$ cat src/rtl/core_types_pkg.sv
// Shared fetch-predictor types and sizing.
// Holds the upper-PC table geometry defaults, the update-outcome enum and the
// lowest-set-bit priority encoder used for first-match / first-free search.
package core_types_pkg;

  localparam int BTB_TARGET_WIDTH  = 11;
  localparam int UPCT_ENTRIES      = 8;
  localparam int LOG_UPCT_ENTRIES  = $clog2(UPCT_ENTRIES);
  localparam int UPPER_PC_WIDTH    = 32 - BTB_TARGET_WIDTH - 1;
  localparam int MAX_UPCT_ENTRIES  = 64;

  // How an update request chose its entry.
  typedef enum logic [1:0] {
    UPD_HIT   = 2'd0,  // value already present
    UPD_FILL  = 2'd1,  // miss, took the lowest invalid entry
    UPD_EVICT = 2'd2,  // miss, table full, took the PLRU victim
    UPD_FLUSH = 2'd3   // invalidate in same cycle: empty table, entry 0
  } upd_kind_e;

  // Index of the lowest set bit; 0 when the vector is empty (callers
  // check for an empty vector separately).
  function automatic logic [5:0] lowest_set(input logic [MAX_UPCT_ENTRIES-1:0] vec);
    logic [5:0] idx;
    idx = '0;
    for (int i = MAX_UPCT_ENTRIES - 1; i >= 0; i--) begin
      if (vec[i]) idx = 6'(i);
    end
    return idx;
  endfunction

endpackage

$ cat src/rtl/upct_plru_if.sv
// Request/response bundle of the upper-PC table.
// master: predictor/update side driving requests and receiving responses.
// slave : the table itself.
interface upct_plru_if #(
  parameter int UPCT_ENTRIES     = core_types_pkg::UPCT_ENTRIES,
  parameter int LOG_UPCT_ENTRIES = $clog2(UPCT_ENTRIES),
  parameter int UPPER_PC_WIDTH   = core_types_pkg::UPPER_PC_WIDTH
);
  logic                        read_valid_REQ;
  logic [LOG_UPCT_ENTRIES-1:0] read_index_REQ;
  logic [UPPER_PC_WIDTH-1:0]   read_upper_PC_RESP;
  logic                        update0_valid;
  logic [UPPER_PC_WIDTH-1:0]   update0_upper_PC;
  logic                        update1_valid;
  logic                        update1_hit;
  logic [LOG_UPCT_ENTRIES-1:0] update1_upper_PC_index;
  logic                        invalidate_all;

  modport master (
    output read_valid_REQ, read_index_REQ, update0_valid, update0_upper_PC, invalidate_all,
    input  read_upper_PC_RESP, update1_valid, update1_hit, update1_upper_PC_index
  );

  modport slave (
    input  read_valid_REQ, read_index_REQ, update0_valid, update0_upper_PC, invalidate_all,
    output read_upper_PC_RESP, update1_valid, update1_hit, update1_upper_PC_index
  );
endinterface

$ cat src/rtl/upct_plru_plru_updater.sv
// Combinational tree-PLRU helper.
// bits_in/touch_index -> bits_out : node bits after touching one leaf.
// bits_in             -> victim_index : leaf reached by following node bits.
// Nodes are stored heap-ordered: node n has children 2n+1 (lower) and 2n+2.
// A node bit of 0 points at the lower-index subtree.
module plru_updater #(
  parameter int NUM_ENTRIES = 8,
  parameter int LOG_ENTRIES = $clog2(NUM_ENTRIES)
) (
  input  logic [NUM_ENTRIES-2:0] bits_in,
  input  logic [LOG_ENTRIES-1:0] touch_index,
  output logic [NUM_ENTRIES-2:0] bits_out,
  output logic [LOG_ENTRIES-1:0] victim_index
);
  localparam int NODE_W = (NUM_ENTRIES > 2) ? $clog2(NUM_ENTRIES - 1) : 1;

  // Each node knows statically its level and position in that level, so it
  // can tell whether it sits on the path to the touched leaf.
  for (genvar gi = 0; gi < NUM_ENTRIES - 1; gi++) begin : g_node
    localparam int LVL = $clog2(gi + 2) - 1;
    localparam int POS = gi + 1 - (1 << LVL);
    logic on_path;
    assign on_path      = ((int'(touch_index) >> (LOG_ENTRIES - LVL)) == POS);
    assign bits_out[gi] = on_path ? ~touch_index[LOG_ENTRIES-1-LVL] : bits_in[gi];
  end

  logic [LOG_ENTRIES-1:0] victim_acc;
  logic                   step;
  int                     node;

  always_comb begin
    victim_acc = '0;
    step       = 1'b0;
    node       = 0;
    for (int lvl = 0; lvl < LOG_ENTRIES; lvl++) begin
      step       = bits_in[NODE_W'(node)];
      victim_acc = (victim_acc << 1) | LOG_ENTRIES'(step);
      node       = 2 * node + (step ? 2 : 1);
    end
  end

  assign victim_index = victim_acc;
endmodule

$ cat src/rtl/upct_plru.sv
// Upper-PC table with tree-PLRU replacement.
// CLK/nRST : clock, synchronous active-low reset.
// bus      : read-by-index (1-cycle), find-or-insert update (1-cycle
//            response), whole-table invalidate.
module upct_plru #(
  parameter int UPCT_ENTRIES     = core_types_pkg::UPCT_ENTRIES,
  parameter int LOG_UPCT_ENTRIES = $clog2(UPCT_ENTRIES),
  parameter int UPPER_PC_WIDTH   = core_types_pkg::UPPER_PC_WIDTH
) (
  input  logic       CLK,
  input  logic       nRST,
  upct_plru_if.slave bus
);
  import core_types_pkg::*;

  localparam int N = UPCT_ENTRIES;

  logic [UPPER_PC_WIDTH-1:0]   upper_pc_q [N];
  logic [UPPER_PC_WIDTH-1:0]   upper_pc_d [N];
  logic [N-1:0]                valid_q, valid_d;
  logic [N-2:0]                plru_q, plru_d;
  logic [UPPER_PC_WIDTH-1:0]   read_resp_q, read_resp_d;
  logic                        upd_valid_q, upd_valid_d;
  logic                        upd_hit_q, upd_hit_d;
  logic [LOG_UPCT_ENTRIES-1:0] upd_index_q, upd_index_d;

  logic [N-1:0]                match_vec, entry_write;
  logic [N-2:0]                plru_rd_touched, plru_after_read, plru_upd_touched;
  logic [LOG_UPCT_ENTRIES-1:0] victim_idx, upd_victim_unused, upd_sel;
  upd_kind_e                   upd_kind;

  // The victim comes from the state at the start of the cycle, so a read in
  // the same cycle cannot steer the replacement away from its own entry.
  plru_updater #(.NUM_ENTRIES(N)) u_read_touch (
    .bits_in      (plru_q),
    .touch_index  (bus.read_index_REQ),
    .bits_out     (plru_rd_touched),
    .victim_index (victim_idx)
  );

  // Invalidate discards the read touch and restarts from all-zero bits.
  assign plru_after_read = bus.invalidate_all ? '0 :
                           bus.read_valid_REQ ? plru_rd_touched : plru_q;

  plru_updater #(.NUM_ENTRIES(N)) u_update_touch (
    .bits_in      (plru_after_read),
    .touch_index  (upd_sel),
    .bits_out     (plru_upd_touched),
    .victim_index (upd_victim_unused)
  );

  always_comb begin
    upd_kind = UPD_EVICT;
    upd_sel  = victim_idx;
    if (bus.invalidate_all) begin
      upd_kind = UPD_FLUSH;
      upd_sel  = '0;
    end else if (|match_vec) begin
      upd_kind = UPD_HIT;
      upd_sel  = LOG_UPCT_ENTRIES'(lowest_set(MAX_UPCT_ENTRIES'(match_vec)));
    end else if (~&valid_q) begin
      upd_kind = UPD_FILL;
      upd_sel  = LOG_UPCT_ENTRIES'(lowest_set(MAX_UPCT_ENTRIES'(~valid_q)));
    end
  end

  for (genvar gi = 0; gi < N; gi++) begin : g_entry
    assign match_vec[gi]   = valid_q[gi] && (upper_pc_q[gi] == bus.update0_upper_PC);
    assign entry_write[gi] = bus.update0_valid && (upd_kind != UPD_HIT) &&
                             (upd_sel == LOG_UPCT_ENTRIES'(gi));
    assign upper_pc_d[gi]  = entry_write[gi] ? bus.update0_upper_PC : upper_pc_q[gi];
    assign valid_d[gi]     = entry_write[gi] || (valid_q[gi] && !bus.invalidate_all);

    always_ff @(posedge CLK) begin
      if (!nRST) upper_pc_q[gi] <= '0;
      else       upper_pc_q[gi] <= upper_pc_d[gi];
    end
  end

  always_comb begin
    plru_d      = plru_after_read;
    read_resp_d = read_resp_q;
    upd_valid_d = bus.update0_valid;
    upd_hit_d   = upd_hit_q;
    upd_index_d = upd_index_q;
    // The read sees the pre-write value even if the update writes that entry.
    if (bus.read_valid_REQ) read_resp_d = upper_pc_q[bus.read_index_REQ];
    if (bus.update0_valid) begin
      plru_d      = plru_upd_touched;
      upd_hit_d   = (upd_kind == UPD_HIT);
      upd_index_d = upd_sel;
    end
  end

  always_ff @(posedge CLK) begin
    if (!nRST) begin
      valid_q     <= '0;
      plru_q      <= '0;
      read_resp_q <= '0;
      upd_valid_q <= 1'b0;
      upd_hit_q   <= 1'b0;
      upd_index_q <= '0;
    end else begin
      valid_q     <= valid_d;
      plru_q      <= plru_d;
      read_resp_q <= read_resp_d;
      upd_valid_q <= upd_valid_d;
      upd_hit_q   <= upd_hit_d;
      upd_index_q <= upd_index_d;
    end
  end

  assign bus.read_upper_PC_RESP     = read_resp_q;
  assign bus.update1_valid          = upd_valid_q;
  assign bus.update1_hit            = upd_hit_q;
  assign bus.update1_upper_PC_index = upd_index_q;
endmodule
$ cat src/flat_wrapper.sv
// flat-port wrapper written by rule: the top's interface ports become plain ports
module upct_plru_flat import core_types_pkg::*;
#(
  parameter int UPCT_ENTRIES     = core_types_pkg::UPCT_ENTRIES,
  parameter int LOG_UPCT_ENTRIES = $clog2(UPCT_ENTRIES),
  parameter int UPPER_PC_WIDTH   = core_types_pkg::UPPER_PC_WIDTH
)
  (CLK, nRST, bus_read_valid_REQ, bus_read_index_REQ, bus_update0_valid, bus_update0_upper_PC, bus_invalidate_all, bus_read_upper_PC_RESP, bus_update1_valid, bus_update1_hit, bus_update1_upper_PC_index);
  upct_plru_if #(.UPCT_ENTRIES(UPCT_ENTRIES), .LOG_UPCT_ENTRIES(LOG_UPCT_ENTRIES), .UPPER_PC_WIDTH(UPPER_PC_WIDTH)) bus_i ();
  input  logic CLK;
  input  logic nRST;
  input wire logic [$bits(bus_i.read_valid_REQ)-1:0] bus_read_valid_REQ;
  input wire logic [$bits(bus_i.read_index_REQ)-1:0] bus_read_index_REQ;
  input wire logic [$bits(bus_i.update0_valid)-1:0] bus_update0_valid;
  input wire logic [$bits(bus_i.update0_upper_PC)-1:0] bus_update0_upper_PC;
  input wire logic [$bits(bus_i.invalidate_all)-1:0] bus_invalidate_all;
  output wire logic [$bits(bus_i.read_upper_PC_RESP)-1:0] bus_read_upper_PC_RESP;
  output wire logic [$bits(bus_i.update1_valid)-1:0] bus_update1_valid;
  output wire logic [$bits(bus_i.update1_hit)-1:0] bus_update1_hit;
  output wire logic [$bits(bus_i.update1_upper_PC_index)-1:0] bus_update1_upper_PC_index;
  assign bus_i.read_valid_REQ = bus_read_valid_REQ;
  assign bus_i.read_index_REQ = bus_read_index_REQ;
  assign bus_i.update0_valid = bus_update0_valid;
  assign bus_i.update0_upper_PC = bus_update0_upper_PC;
  assign bus_i.invalidate_all = bus_invalidate_all;
  assign bus_read_upper_PC_RESP = bus_i.read_upper_PC_RESP;
  assign bus_update1_valid = bus_i.update1_valid;
  assign bus_update1_hit = bus_i.update1_hit;
  assign bus_update1_upper_PC_index = bus_i.update1_upper_PC_index;
  upct_plru #(.UPCT_ENTRIES(UPCT_ENTRIES), .LOG_UPCT_ENTRIES(LOG_UPCT_ENTRIES), .UPPER_PC_WIDTH(UPPER_PC_WIDTH)) u_core (.CLK(CLK), .nRST(nRST), .bus(bus_i));
endmodule
$ cat config.mk
export PLATFORM = asap7
export DESIGN_NAME = upct_plru_flat
export DESIGN_NICKNAME = d
export VERILOG_FILES = /design/src/rtl/core_types_pkg.sv /design/src/rtl/upct_plru_if.sv /design/src/rtl/upct_plru_plru_updater.sv /design/src/rtl/upct_plru.sv /design/src/flat_wrapper.sv
export SDC_FILE = /design/constraint.sdc
export NUM_CORES = 1
export LEC_CHECK = 0
export BUFFER_PORTS_ARGS = -buffer_cell BUFx2_ASAP7_75t_R
export CORE_UTILIZATION = 63
export CORNER = TC
export DETAILED_ROUTE_END_ITERATION = 12
export GPL_TIMING_DRIVEN = 0
export HOLD_SLACK_MARGIN = 3.0
export PLACE_DENSITY = 0.94
export RECOVER_POWER = 25
export SLEW_MARGIN = 10
export SYNTH_ARGS = -nofsm -noshare
export SYNTH_HDL_FRONTEND = slang
export SYNTH_SLANG_ARGS = --single-unit
$ cat constraint.sdc
# times in ps, capacitances in fF
create_clock -name CLK -period 610 [get_ports CLK]
set_clock_uncertainty 20 [all_clocks]
set_input_delay 30.5 -clock CLK [delete_from_list [all_inputs] [get_ports CLK]]
set_output_delay 30.5 -clock CLK [all_outputs]
set_load 5 [all_outputs]
Word level (Yosys, flattened, before mapping)
Memories as Yosys holds them, arrays and structs flattened. A register that Yosys moved wholly into a read port is not among the register bits.
Index checks and enable logic that the tools add are counted.
Widths: inputs -> output; s select.

storage, ports and cells
  flip-flop bits (word level) = 20
  bits in writable memories = 160
  input port bits = 28
  output and inout port bits = 25
  memories = 1

memories
  name               words  width  rd ports  clocked after Yosys merged registers in  wr ports  RTL line         RTL
  u_core.upper_pc_q  8      20     9         1                                        8         upct_plru.sv:18  logic [UPPER_PC_WIDTH-1:0] upper_pc_q [N];

cells by class
  add/sub/neg operators = 1
  $lt $le $gt $ge = 2
  equal/unequal tests = 21
  multiplexer cells = 119
  bitwise logic cells = 17
  reduce and logical (&&, ||, !) cells = 45

operators by type and width
  cell                number
  $mux 20             16
  $mux 3              75
  $eq 20x20->1        8
  $logic_not 32->1    4
  $not 8->64          1
  $logic_and 1x1->1   25
  $mux 7              3
  $mux 1              18
  $eq 3x3->1 const B  4
  $mux 2              5
  $eq 2x2->1 const B  4
  $logic_or 1x1->1    8
  $or 1x1->1          8
  $reduce_and 8->1    1
  $reduce_or 8->1     1
  $bmux 1 s3          2
  $eq 3x2->1 const B  2
  $not 1->1           6
  $lt 3x5->1 const B  1
  $eq 2x1->1 const B  2
  $lt 2x4->1 const B  1
  $add 3x2->3         1
  $eq 3x1->1 const B  1
  $logic_not 3->1     1
  6 further kinds     7

Depth between registers and ports, before layout
Gate-level depths: netlist (run 1).

  depth in word-level cells = 72
  depth in mapped cells = 13
  gate-level depth less buffers = 9

By module
From an unflattened synthesis (run 1), not the netlist that was laid out.

second synthesis, totals
  cells, all modules = 1539
  area total of the unflattened synthesis = 193.856 um^2

by module, submodules not included
  module        instances  cells an instance  area an instance (um^2)
  upct_plru     1          1481               189.015
  plru_updater  2          29                 2.420

Worst setup path after synthesis (run 1)
Ideal clock, no wire load.

  path type = reg2reg
  from = memory u_core.upper_pc_q[3][4] (netlist bit)
  to = memory u_core.upper_pc_q[6][0] (netlist bit)
  setup time = 20.1 ps
  arrival time = 428.4 ps
  data required time = 569.9 ps
  setup slack = 141.5 ps
  stages on the path, launching flop included = 12
  period minus slack after synthesis = 468.5 ps
  path through = DFFHQNx1 -> XNOR2x2 -> OR5x1 -> OR2x2 -> OR5x1 -> OA21x2 -> AO21x1 -> BUFx6f -> OR4x2 -> BUFx6f -> NAND2x1 -> OA211x2

RTL lines
  item                RTL line
  start: declaration  upct_plru.sv:18

==> results of run 1 <==
## final timing paths
| check | end | from | depth (start not counted) | slack [ps] |
|---|---|---|---|---|
| hold / removal | u_core.bus.update1_valid | bus_update0_valid | 4 | 6 |
| hold reg to reg | u_core.bus.update1_upper_PC_index[0] | u_core.bus.update1_upper_PC_index[0] | 2 | 47 |
| setup / recovery | u_core.upper_pc_q[6][18] | u_core.upper_pc_q[3][4] | 11 | 88 |
| setup reg to reg | u_core.upper_pc_q[6][18] | u_core.upper_pc_q[3][4] | 11 | 88 |
## placed cells by master (no fill, tap or decap), drive strengths merged, types with 17 or more instances in the layout
cell      n
XNOR2    30
OR2      21
XOR2     77
DFFHQN  200
BUF     201
AND2     17
AO21     39
AND3     36
AOI221   24
NOR2     21
OA21     38
NAND2   220
OA211   249
AND4     29
OR4      37
INV     150
## sequential cells by signal, indices dropped and copies added (netlist names)
signal	count
u_core.bus.read_upper_PC_RESP	20
u_core.bus.update1_hit	1
u_core.bus.update1_upper_PC_index	3
u_core.bus.update1_valid	1
u_core.plru_q	7
u_core.upper_pc_q	160
u_core.valid_q	8
## timing repair
action / in CTS / in global routing
hold buffers: 14 / 0
gates resized for setup: 0 / 0
endpoints found under the hold margin: 51 / 0
## logic make-up after synthesis
kind of cell / count (synthesis)
AO/OA/AOI/OAI: 408
XOR/XNOR: 107
buffers and inverters: 281
flip-flops: 200
AND/OR/NAND/NOR: 410
## routing by layer
layer	part of all wire [%]	wire, µm	up-vias
M4	21	1140	279
M1	-	-	5042
M6	1.1	57	12
M2	28	1510	7616
M3	45	2390	1854
M7	0.43	23	-
M5	4.4	238	51
## worst max-delay path, delay by kind of cell, from the launching register on
| family | cells | cell delay [ps] |
|---|---|---|
| AO/OA/AOI/OAI | 3 | 88 |
| XOR/XNOR | 1 | 41 |
| buffers and inverters | 2 | 68 |
| flip-flops | 1 | 68 |
| AND/OR/NAND/NOR | 5 | 214 |
## cell type report
| cell class | instances | area share [%] |
|---|---|---|
| clock buffer | 19 | 2.19 |
| buffer | 136 | 5.49 |
| timing repair buffer | 46 | 1.73 |
| tap | 124 | 1.87 |
| multi-input combinational | 925 | 53.9 |
| inverter | 145 | 3.27 |
| sequential | 200 | 30.1 |
| clock inverter | 12 | 1.44 |
## metrics by stage
step                      instance area [µm²]  util (%)  setup WS, ps  instances  hold slack (ps)
after CTS                                 194      68.7           110       1607             3.42
after global placement                    186      65.8          81.1       1562             40.6
after global routing                      194      68.7          84.5       1607             4.13
final                                     194      68.7          87.5       1607             6.06
after floorplan                           180         -           142       1406             29.2
after detailed placement                  186      65.8          76.9       1562             41.2
## power groups by stage
| stage | clock [mW] | combinational, mW | sequential (mW) |
|---|---|---|---|
| floorplan | 0 | 0.113 | 0.418 |
| global placement | 0 | 0.140 | 0.419 |
| detailed placement | 0 | 0.141 | 0.419 |
| CTS | 0.324 | 0.144 | 0.405 |
| global route | 0.334 | 0.150 | 0.405 |
| finish | 0.328 | 0.148 | 0.404 |
==> out/results.tsv, run 1 <==
metric	value	unit
TritonCTS Buffers	17	
slowest CP cell	DFFHQNx1	
CTS root buf	BUFx4	
routed len/inst	3.33	µm
Adder-Cell Fraction of Synth Area	0	%
switch share	29.2	%
Post-CTS Setup Inserts	0	
Worst Max-Slew Pin Slew	85.3	ps
xor/xnor share of the synthesized area	9.59	%
area delta synth->final	7.74	%
Worst-Skew Late Latency	90	ps
synthesized area per cell	0.128	µm²
Iter 0 DRT Violations	613	
part of the Yosys area used for sequential elements	32.4	%
combinational share of power	16.8	%
DR vias	14900	
Mapped Nets	1434	
Worst setup EP type	register	
list of most frequent post-synthesis cells	OA211x2, NAND2x1, DFFHQNx1, INVx1, BUFx2	
RSZ-0062 raised after global routing	false	
Setup-failing EPs final	0	
Rows	62	
Slew HR	73.4	%
remaining global-route overflow	0	
multi-input logic area	104	µm²
die width	18.9	µm
layer with the highest usage	M2	
Int Power	623	µW
PortBufs	32	
startpoint types	register	
Yosys top cell by area	DFFHQNx1	
M2 usage	38.5	%
most frequent CP cell	OR5x1	
register area	58.3	µm²
Syn Inst Count	1406	
Reg power frac	45.9	%
Tcrit/Tclk final	85.7	%
Pwr Total	880	µW
H-tree levels	4	
Slew Limit Fails	0	
Yosys top cell area share	32.4	%
M4 usage	8.18	%
Max-cap violations	0	
Async S/R FF share, synth	0	%
DR pass1 iterations	6	
clock power share	37.2	%
Hold Crit Class	in2reg	
IO Pins	53	
Compound-Gate Fraction of Synth Area	27.5	%
top area cells in the synthesized netlist	DFFHQNx1, OA211x2, NAND2x1, XOR2x2, BUFx2	
Peak VDD IR	0.00181	V
CP max FO	10	
pwr dens	4540	mW/mm²
Antenna Diode Count	0	
maximum achievable frequency	1910	MHz
Yosys reg bits	200	
Synth cell types	41	
Setup Crit Path Kind	reg2reg	
DP HPWL	3.85	mm
Synth Cell Area	180	µm²
Starting Density	63.7	%
status	completed	
CP max stage delay	68	ps
Max clock buf depth	2	
Crit path arrival time	576	ps
P_leak	172	nW
drt via density	9.24	
fin crit period	522	ps
global-route wire length before repair	7.59	mm
worst path cell trace	XNOR2x2 -> OR5x1 -> OR2x2 -> OR5x1 -> OA21x2 -> AO21x1 -> BUFx2 -> OR4x2 -> BUFx6f -> NAND2x1 -> OA211x2	
die height	18.9	µm
Worst-path clk slew	20	ps
M3 Track Usage GR	33.8	%
CTS Sinks	200	
Synth Warn #	1	
simple-gate share of the synthesized area	21.0	%
total global-route track usage	17.6	%
Main synth FF type	DFFHQNx1	
drt total wl	5.35	mm
largest net degree at the start of global routing	20	
share of layout cells above drive strength 1	44.2	%
Core Box Area	282	µm²
nets	1499	
Net Sw Power	257	µW
post-route DRC violation count	0	
number of global-route vias before repair	12800	
sum of negative setup slack	0	ps
cell with the most instances after synthesis	OA211x2	
die area	357	µm²
fill cell count	1260	
endpoints failing hold	0	
WP data required	664	ps
Final ANT Viol Nets	0	
combinational family with the most area after synthesis	compound AO/OA/AOI/OAI gates	
RePlAce Congestion	0.734	
TritonCTS clock tree	done	
Note: power is estimated with default switching activity, not from simulation.
==> run 2, diff against run 1 <==
Settings changed: CELL_PAD_IN_SITES_DETAIL_PLACEMENT from default to 1, CELL_PAD_IN_SITES_GLOBAL_PLACEMENT from default to 2, CORE_UTILIZATION 63 to 42.
==> out/results.tsv, run 2 (synthesized netlist as in run 1, its figures left out) <==
metric	value	unit	change
Max clock buf depth	2		unchanged
Largest register FFs	160		unchanged
largest net degree at the start of global routing	19		-5.0%
TritonCTS clock tree	done		
Int Power	623	µW	about the same
Tcrit/Tclk final	84.3	%	-1.3 points
startpoint types	register		
DR pass1 iterations	4		-2
RSZ-0062 raised after global routing	false		
wire length on M3	2.79	mm	+17%
nets	1506		+0.47%
endpoints failing hold	0		unchanged
CTS root buf	BUFx4		
clock power share	36.9	%	-0.3 points
status	completed		
PortBufs	32		unchanged
global-route wire length before repair	8.33	mm	+9.7%
Slew HR	72.9	%	-0.50 points
Worst-Skew Late Latency	92	ps	+2 ps
Max-cap violations	0		unchanged
Peak VDD IR	0.00173	V	-4.4%
M4 wire len	902	µm	-21%
H-tree levels	4		unchanged
Worst-path clk slew	19	ps	about the same
Crit path arrival time	570	ps	-6 ps
most frequent cells in the layout	OA211x2, NAND2x1, DFFHQNx1		
Setup-failing EPs final	0		unchanged
CP max FO	10		unchanged
Net Sw Power	256	µW	-0.21%
M2 wire length	2.21	mm	+46%
DP HPWL	4.42	mm	+15%
routed len/inst	3.65	µm	+9.7%
Final Instance Area	194	µm²	+0.34%
maximum achievable frequency	1940	MHz	+1.6%
drt via density	8.95		-3.1%
Starting Density	42.5	%	-21 points
fin crit period	514	ps	-8.01 ps
total global-route track usage	13.9	%	-3.7 points
die area	515	µm²	+44%
switch share	29.1	%	-0.049 points
die width	22.7	µm	+20%
Slew Limit Fails	0		unchanged
CTS Sinks	200		unchanged
WP data required	666	ps	+2 ps
final core occ	45.9	%	-23 points
area delta synth->final	8.10	%	
RePlAce Congestion	0.688		-6.2%
Setup Crit Path Kind	reg2reg		
IO Pins	53		unchanged
combinational share of power	17.2	%	+0.4 points
TritonCTS Buffers	17		unchanged
Worst Max-Slew Pin Slew	86.9	ps	+1.60 ps
Reg power frac	46.0	%	about the same
Iter 0 DRT Violations	504		-18%
Hold Crit Class	in2reg		
post-route DRC violation count	0		unchanged
top layer used by detailed routing	M6		
r2r worst-path depth	11		unchanged
number of global-route vias before repair	12800		-0.68%
P_leak	173	nW	+0.19%
share of layout cells above drive strength 1	44.5	%	+0.30 points
drt total wl	6.00	mm	+12%
Core Box Area	423	µm²	+50%
die height	22.7	µm	+20%
Area after DPL	187	µm²	+0.44%
commonest non-fill, non-tap cell in the layout	OA211x2		
Rows	76		+23%
remaining global-route overflow	0		unchanged
Antenna Diode Count	0		unchanged
DR vias	14700		-0.97%
sum of negative setup slack	0	ps	unchanged
Reg with most FFs	u_core.upper_pc_q		
WHS Path Cells	4		unchanged
Worst setup EP type	register		
pwr dens	4530	mW/mm²	-0.37%
Final ANT Viol Nets	0		unchanged
run 2: cell count changes in the layout (fill, tap and decap cells not counted), sizes merged:
cell	change
BUF	+8
CKINVDC	-3
INV	+3
run 2: cell type report:
class,instances,area [µm²]
Buffer,136,10.6
Clock buffer,20,4.32
Clock inverter,12,2.04
Fill cell,2648,229
Inverter,145,6.34
Multi-Input combinational cell,925,104
Sequential cell,200,58.3
Tap cell,152,4.43
Timing Repair Buffer,53,3.86
run 2: path summary, 6_finish.rpt:
| check | start | end | slack (ps) |
|---|---|---|---|
| setup / recovery | u_core.upper_pc_q[3][4] | u_core.upper_pc_q[6][17] | 96 |
| hold / removal | bus_read_valid_REQ | u_core.bus.read_upper_PC_RESP[10] | 8 |
| hold reg to reg | u_core.bus.update1_upper_PC_index[0] | u_core.bus.update1_upper_PC_index[0] | 48 |
| setup reg to reg | u_core.upper_pc_q[3][4] | u_core.upper_pc_q[6][17] | 96 |
run 2: per-layer routing:
layer  up-vias  track usage, %
M4          82            5.27
M2        8307            33.1
M1        5058               -
M7           -               0
M3        1257            26.9
M6           0               0
M5           6            2.27
run 2: worst max-delay path, stage by stage, from the launching register on:
cell	delay (ps)
DFFHQNx1	66
XNOR2x2	41
OR5x1	53
OR2x2	27
OR5x1	52
OA21x2	31
AO21x1	27
BUFx2	35
OR4x2	64
BUFx6f	33
NAND2x1	14
OA211x2	28
run 2: power by group through the flow:
stage	clock network, mW	logic (mW)	registers, mW
after global placement	0	0.144	0.419
after detailed placement	0	0.145	0.420
after global routing	0.335	0.154	0.404
after floorplan	0	0.113	0.418
final	0.324	0.151	0.404
after CTS	0.323	0.148	0.405
run 2: per-stage QoR:
step / cells / hold WS (ps) / power (mW) / setup WS [ps]
CTS: 1641 / 3.06 / 0.876 / 113
finish: 1643 / 8.49 / 0.880 / 95.5
global route: 1643 / 5.43 / 0.894 / 82.8
detailed placement: 1590 / 40.8 / 0.565 / 60.0
global placement: 1590 / 40.9 / 0.564 / 61.5
floorplan: 1406 / 29.2 / 0.532 / 142
run 2: what timing repair did:
| item | CTS | global route |
|---|---|---|
| hold endpoints to repair | 70 | 2 |
| hold buffers | 19 | 2 |
| setup buffers | 0 | 0 |
| gates resized for setup | 0 | 0 |
==> run 3, diff against run 2 <==
Settings changed: ABC_AREA from default to 1, CORE_UTILIZATION 42 to 38, PLACE_DENSITY 0.94 to 0.91.
Clock period 610 ps to 440 ps, I/O delays scaled along.
==> out/results.tsv, run 3 <==
metric	value	unit	change
status	finished with violations		
failing checks	setup timing		
routed len/inst	3.93	µm	+7.4%
Worst setup EP type	register		
Worst Max-Slew Pin Slew	145	ps	+58.1 ps
Inst Count DP	2434		+53%
WP data required	488	ps	-178 ps
total global-route track usage	16.0	%	+2.1 points
Synth Cell Area	254	µm²	+41%
cell with the most instances after synthesis	NOR2x1		
switch share	32.3	%	+3.2 points
Core Box Area	661	µm²	+56%
crit path from	u_core.upper_pc_q[2][0]		
share of layout cells above drive strength 1	32.0	%	-12 points
die height	27.8	µm	+23%
end of the worst register-to-register path	u_core.upper_pc_q[6][1]		
fill cell count	4241		+60%
fin crit period	494	ps	-20.5 ps
part of the Yosys area used for sequential elements	23.0	%	-9.5 points
top area cells in the synthesized netlist	DFFHQNx1, OAI21x1, NOR2x1, NAND3x1, NAND2x1		
combinational share of power	22.8	%	+5.6 points
P_leak	302	nW	+75%
CTS root buf	BUFx8		
Crit path arrival time	541	ps	-29 ps
global-route wire length before repair	14.0	mm	+68%
Reg power frac	36.3	%	-9.7 points
Worst-Skew Late Latency	90	ps	-2 ps
Tcrit/Tclk final	112	%	+28 points
non-filler cells, final	2683		+63%
Starting Density	38.4	%	-4.1 points
Worst-path clk slew	22	ps	+3 ps
Setup Crit Path Kind	reg2reg		
area delta synth->final	21.7	%	
Pwr Total	1.57	mW	+78%
endpoints failing hold	0		unchanged
CP max stage delay	63	ps	-2 ps
Yosys reg bits	200		unchanged
number of global-route vias before repair	19800		+55%
Int Power	1.06	mW	+70%
Critical path buffers and inverters	4		+2
die width	27.8	µm	+23%
M2 wire length	3.42	mm	+55%
Max-cap violations	0		unchanged
H-tree levels	4		unchanged
Slew HR	54.7	%	-18 points
startpoint types	register		
DR pass1 iterations	4		unchanged
Net Sw Power	506	µW	+97%
Syn Inst Count	2161		+54%
RSZ-0062 raised after global routing	true		
Final WS setup	-54.0	ps	-149 ps
Yosys top cell by area	DFFHQNx1		
Largest register FFs	160		unchanged
cell family with most CP delay	simple AND/OR/NAND/NOR gates		
clock power share	40.9	%	+4.0 points
flop-to-flop setup slack	-54	ps	-149 ps
Synth Warn #	1		unchanged
post-route DRC violation count	0		unchanged
Max clock buf depth	2		unchanged
Reg-to-Reg Start	u_core.upper_pc_q[2][0]		
Peak VDD IR	0.00283	V	+64%
TritonCTS Buffers	17		unchanged
Critical Path End	u_core.upper_pc_q[6][1]		
commonest non-fill, non-tap cell in the layout	NOR2x1		
r2r worst-path depth	19		+8
Synth cell types	34		-17%
nets	2460		+63%
maximum achievable frequency	2020	MHz	+4.2%
Antenna Diode Count	0		unchanged
largest net degree at the start of global routing	19		unchanged
TritonCTS clock tree	done		
Rows	95		+25%
WHS Path Cells	5		+1
Yosys top cell area share	23.0	%	-9.5 points
Reg with most FFs	u_core.upper_pc_q		
CP max FO	8		-2
Slew Limit Fails	0		unchanged
RePlAce Congestion	0.689		about the same
M4 wire len	1.64	mm	+81%
IO Pins	53		unchanged
Iter 0 DRT Violations	393		-22%
synthesized area per cell	0.117	µm²	-8.2%
worst path cell trace	NAND2x1 -> INVx1 -> NOR2x1 -> AND2x2 -> NAND2x1 -> NOR2x1 -> NAND3x1 -> NAND2x1 -> NOR2x2 -> AND2x4 -> NOR2x2 -> NOR2x2 -> NAND2x2 -> BUFx6f -> INVx6 -> NAND2x2 -> BUFx6f -> OAI21x1 -> AOI21x1		
Worst path depth	19		+8
DR vias	22600		+53%
slowest CP cell	DFFHQNx1		
drt via density	8.41		-6.0%
Main synth FF type	DFFHQNx1		
remaining global-route overflow	0		unchanged
pwr dens	5070	mW/mm²	+12%
DP HPWL	7.24	mm	+64%
wire length on M3	5.09	mm	+83%
Async S/R FF share, synth	0	%	unchanged
most frequent cells in the layout	NOR2x1, INVx1, OAI21x1		
PortBufs	35		+9.4%
drt total wl	10.5	mm	+75%
Setup-failing EPs final	171		+171
Hold Crit Class	in2reg		
list of most frequent post-synthesis cells	NOR2x1, INVx1, OAI21x1, NAND2x1, DFFHQNx1		
die area	775	µm²	+51%
CTS Sinks	200		unchanged
Final ANT Viol Nets	0		unchanged
Mapped Nets	2189		+53%
## run 3: cell count changes after synthesis, sizes merged, moves of 77 or more
| cell | before | now |
|---|---|---|
| AND2 | 17 | 94 |
| NAND3 | 4 | 140 |
| AOI21 | 13 | 142 |
| INV | 145 | 265 |
| NOR2 | 21 | 270 |
| OAI21 | 3 | 215 |
| OA211 | 249 | 1 |
| AO21 | 39 | 184 |
## run 3: final cells by class
type | count | area (µm²) | share of cell area [%]
clock inverter | 8 | 1.59 | 0.515
clock buffer | 24 | 7.44 | 2.41
buffer | 166 | 17.9 | 5.79
sequential | 200 | 59.0 | 19.1
timing repair buffer | 254 | 26.1 | 8.46
inverter | 265 | 12.3 | 4.00
tap | 238 | 6.94 | 2.25
multi-input combinational | 1528 | 177 | 57.5
## run 3: kinds of logic after synthesis
group	synth area share (%)
compound gates	30.3
xor+xnor	4.37
buf+inv	10.5
flops	23.0
simple gates	31.8
## run 3: worst min path at each step
stage	start	to	slack, ps
floorplan	bus_read_valid_REQ	u_core.bus.read_upper_PC_RESP[10]	28
global placement	bus_update0_valid	u_core.bus.update1_valid	40
detailed placement	u_core.bus.read_upper_PC_RESP[7]	u_core.bus.read_upper_PC_RESP[7]	40
CTS	bus_update0_upper_PC[16]	u_core.upper_pc_q[3][16]	3
global route	bus_update0_upper_PC[8]	u_core.upper_pc_q[3][8]	6
finish	bus_read_index_REQ[2]	u_core.bus.read_upper_PC_RESP[3]	10
## run 3: power by group through the flow
stage                     registers, mW  clock network (mW)  logic [mW]
final                             0.568               0.640       0.357
after global routing              0.567               0.653       0.360
after CTS                         0.569               0.635       0.339
after detailed placement          0.585                   0       0.304
after global placement            0.585                   0       0.302
after floorplan                   0.581                   0       0.239
## run 3: timing repair
action,CTS,global route
endpoints found under the hold margin,94,3
pin swaps,119,82
resized for setup,344,56
setup endpoints to repair,172,173
hold buffers,21,3
gates cloned,32,1
setup buffers,115,52
## run 3: tightest hold or removal path, stage by stage
cell and delay [ps]:
BUFx2 13, BUFx2 28, BUFx2 37, AO21x1 20
AOI221x1 13
## run 3: layer usage
layer / track usage, % / up-vias / share of wire, %
M1: - / 7578 / -
M2: 33.6 / 12600 / 32
M3: 32.2 / 2114 / 48
M4: 7.98 / 270 / 16
M5: 4.19 / 11 / 3.6
M6: 0.112 / 2 / 0.076
M7: 0 / - / 0
## run 3: through the flow
stage / setup slack, ps / setup TNS (ps) / cell area (µm²) / utilization, % / hold slack (ps)
floorplan: -3.59 / -144 / 254 / - / 27.5
global placement: -142 / -21223 / 263 / 39.8 / 39.8
detailed placement: -146 / -21804 / 263 / 39.8 / 40.3
CTS: -39.2 / -4143 / 302 / 45.7 / 3.31
global route: -63.6 / -8508 / 309 / 46.7 / 5.55
finish: -54.0 / -7605 / 309 / 46.7 / 10.2
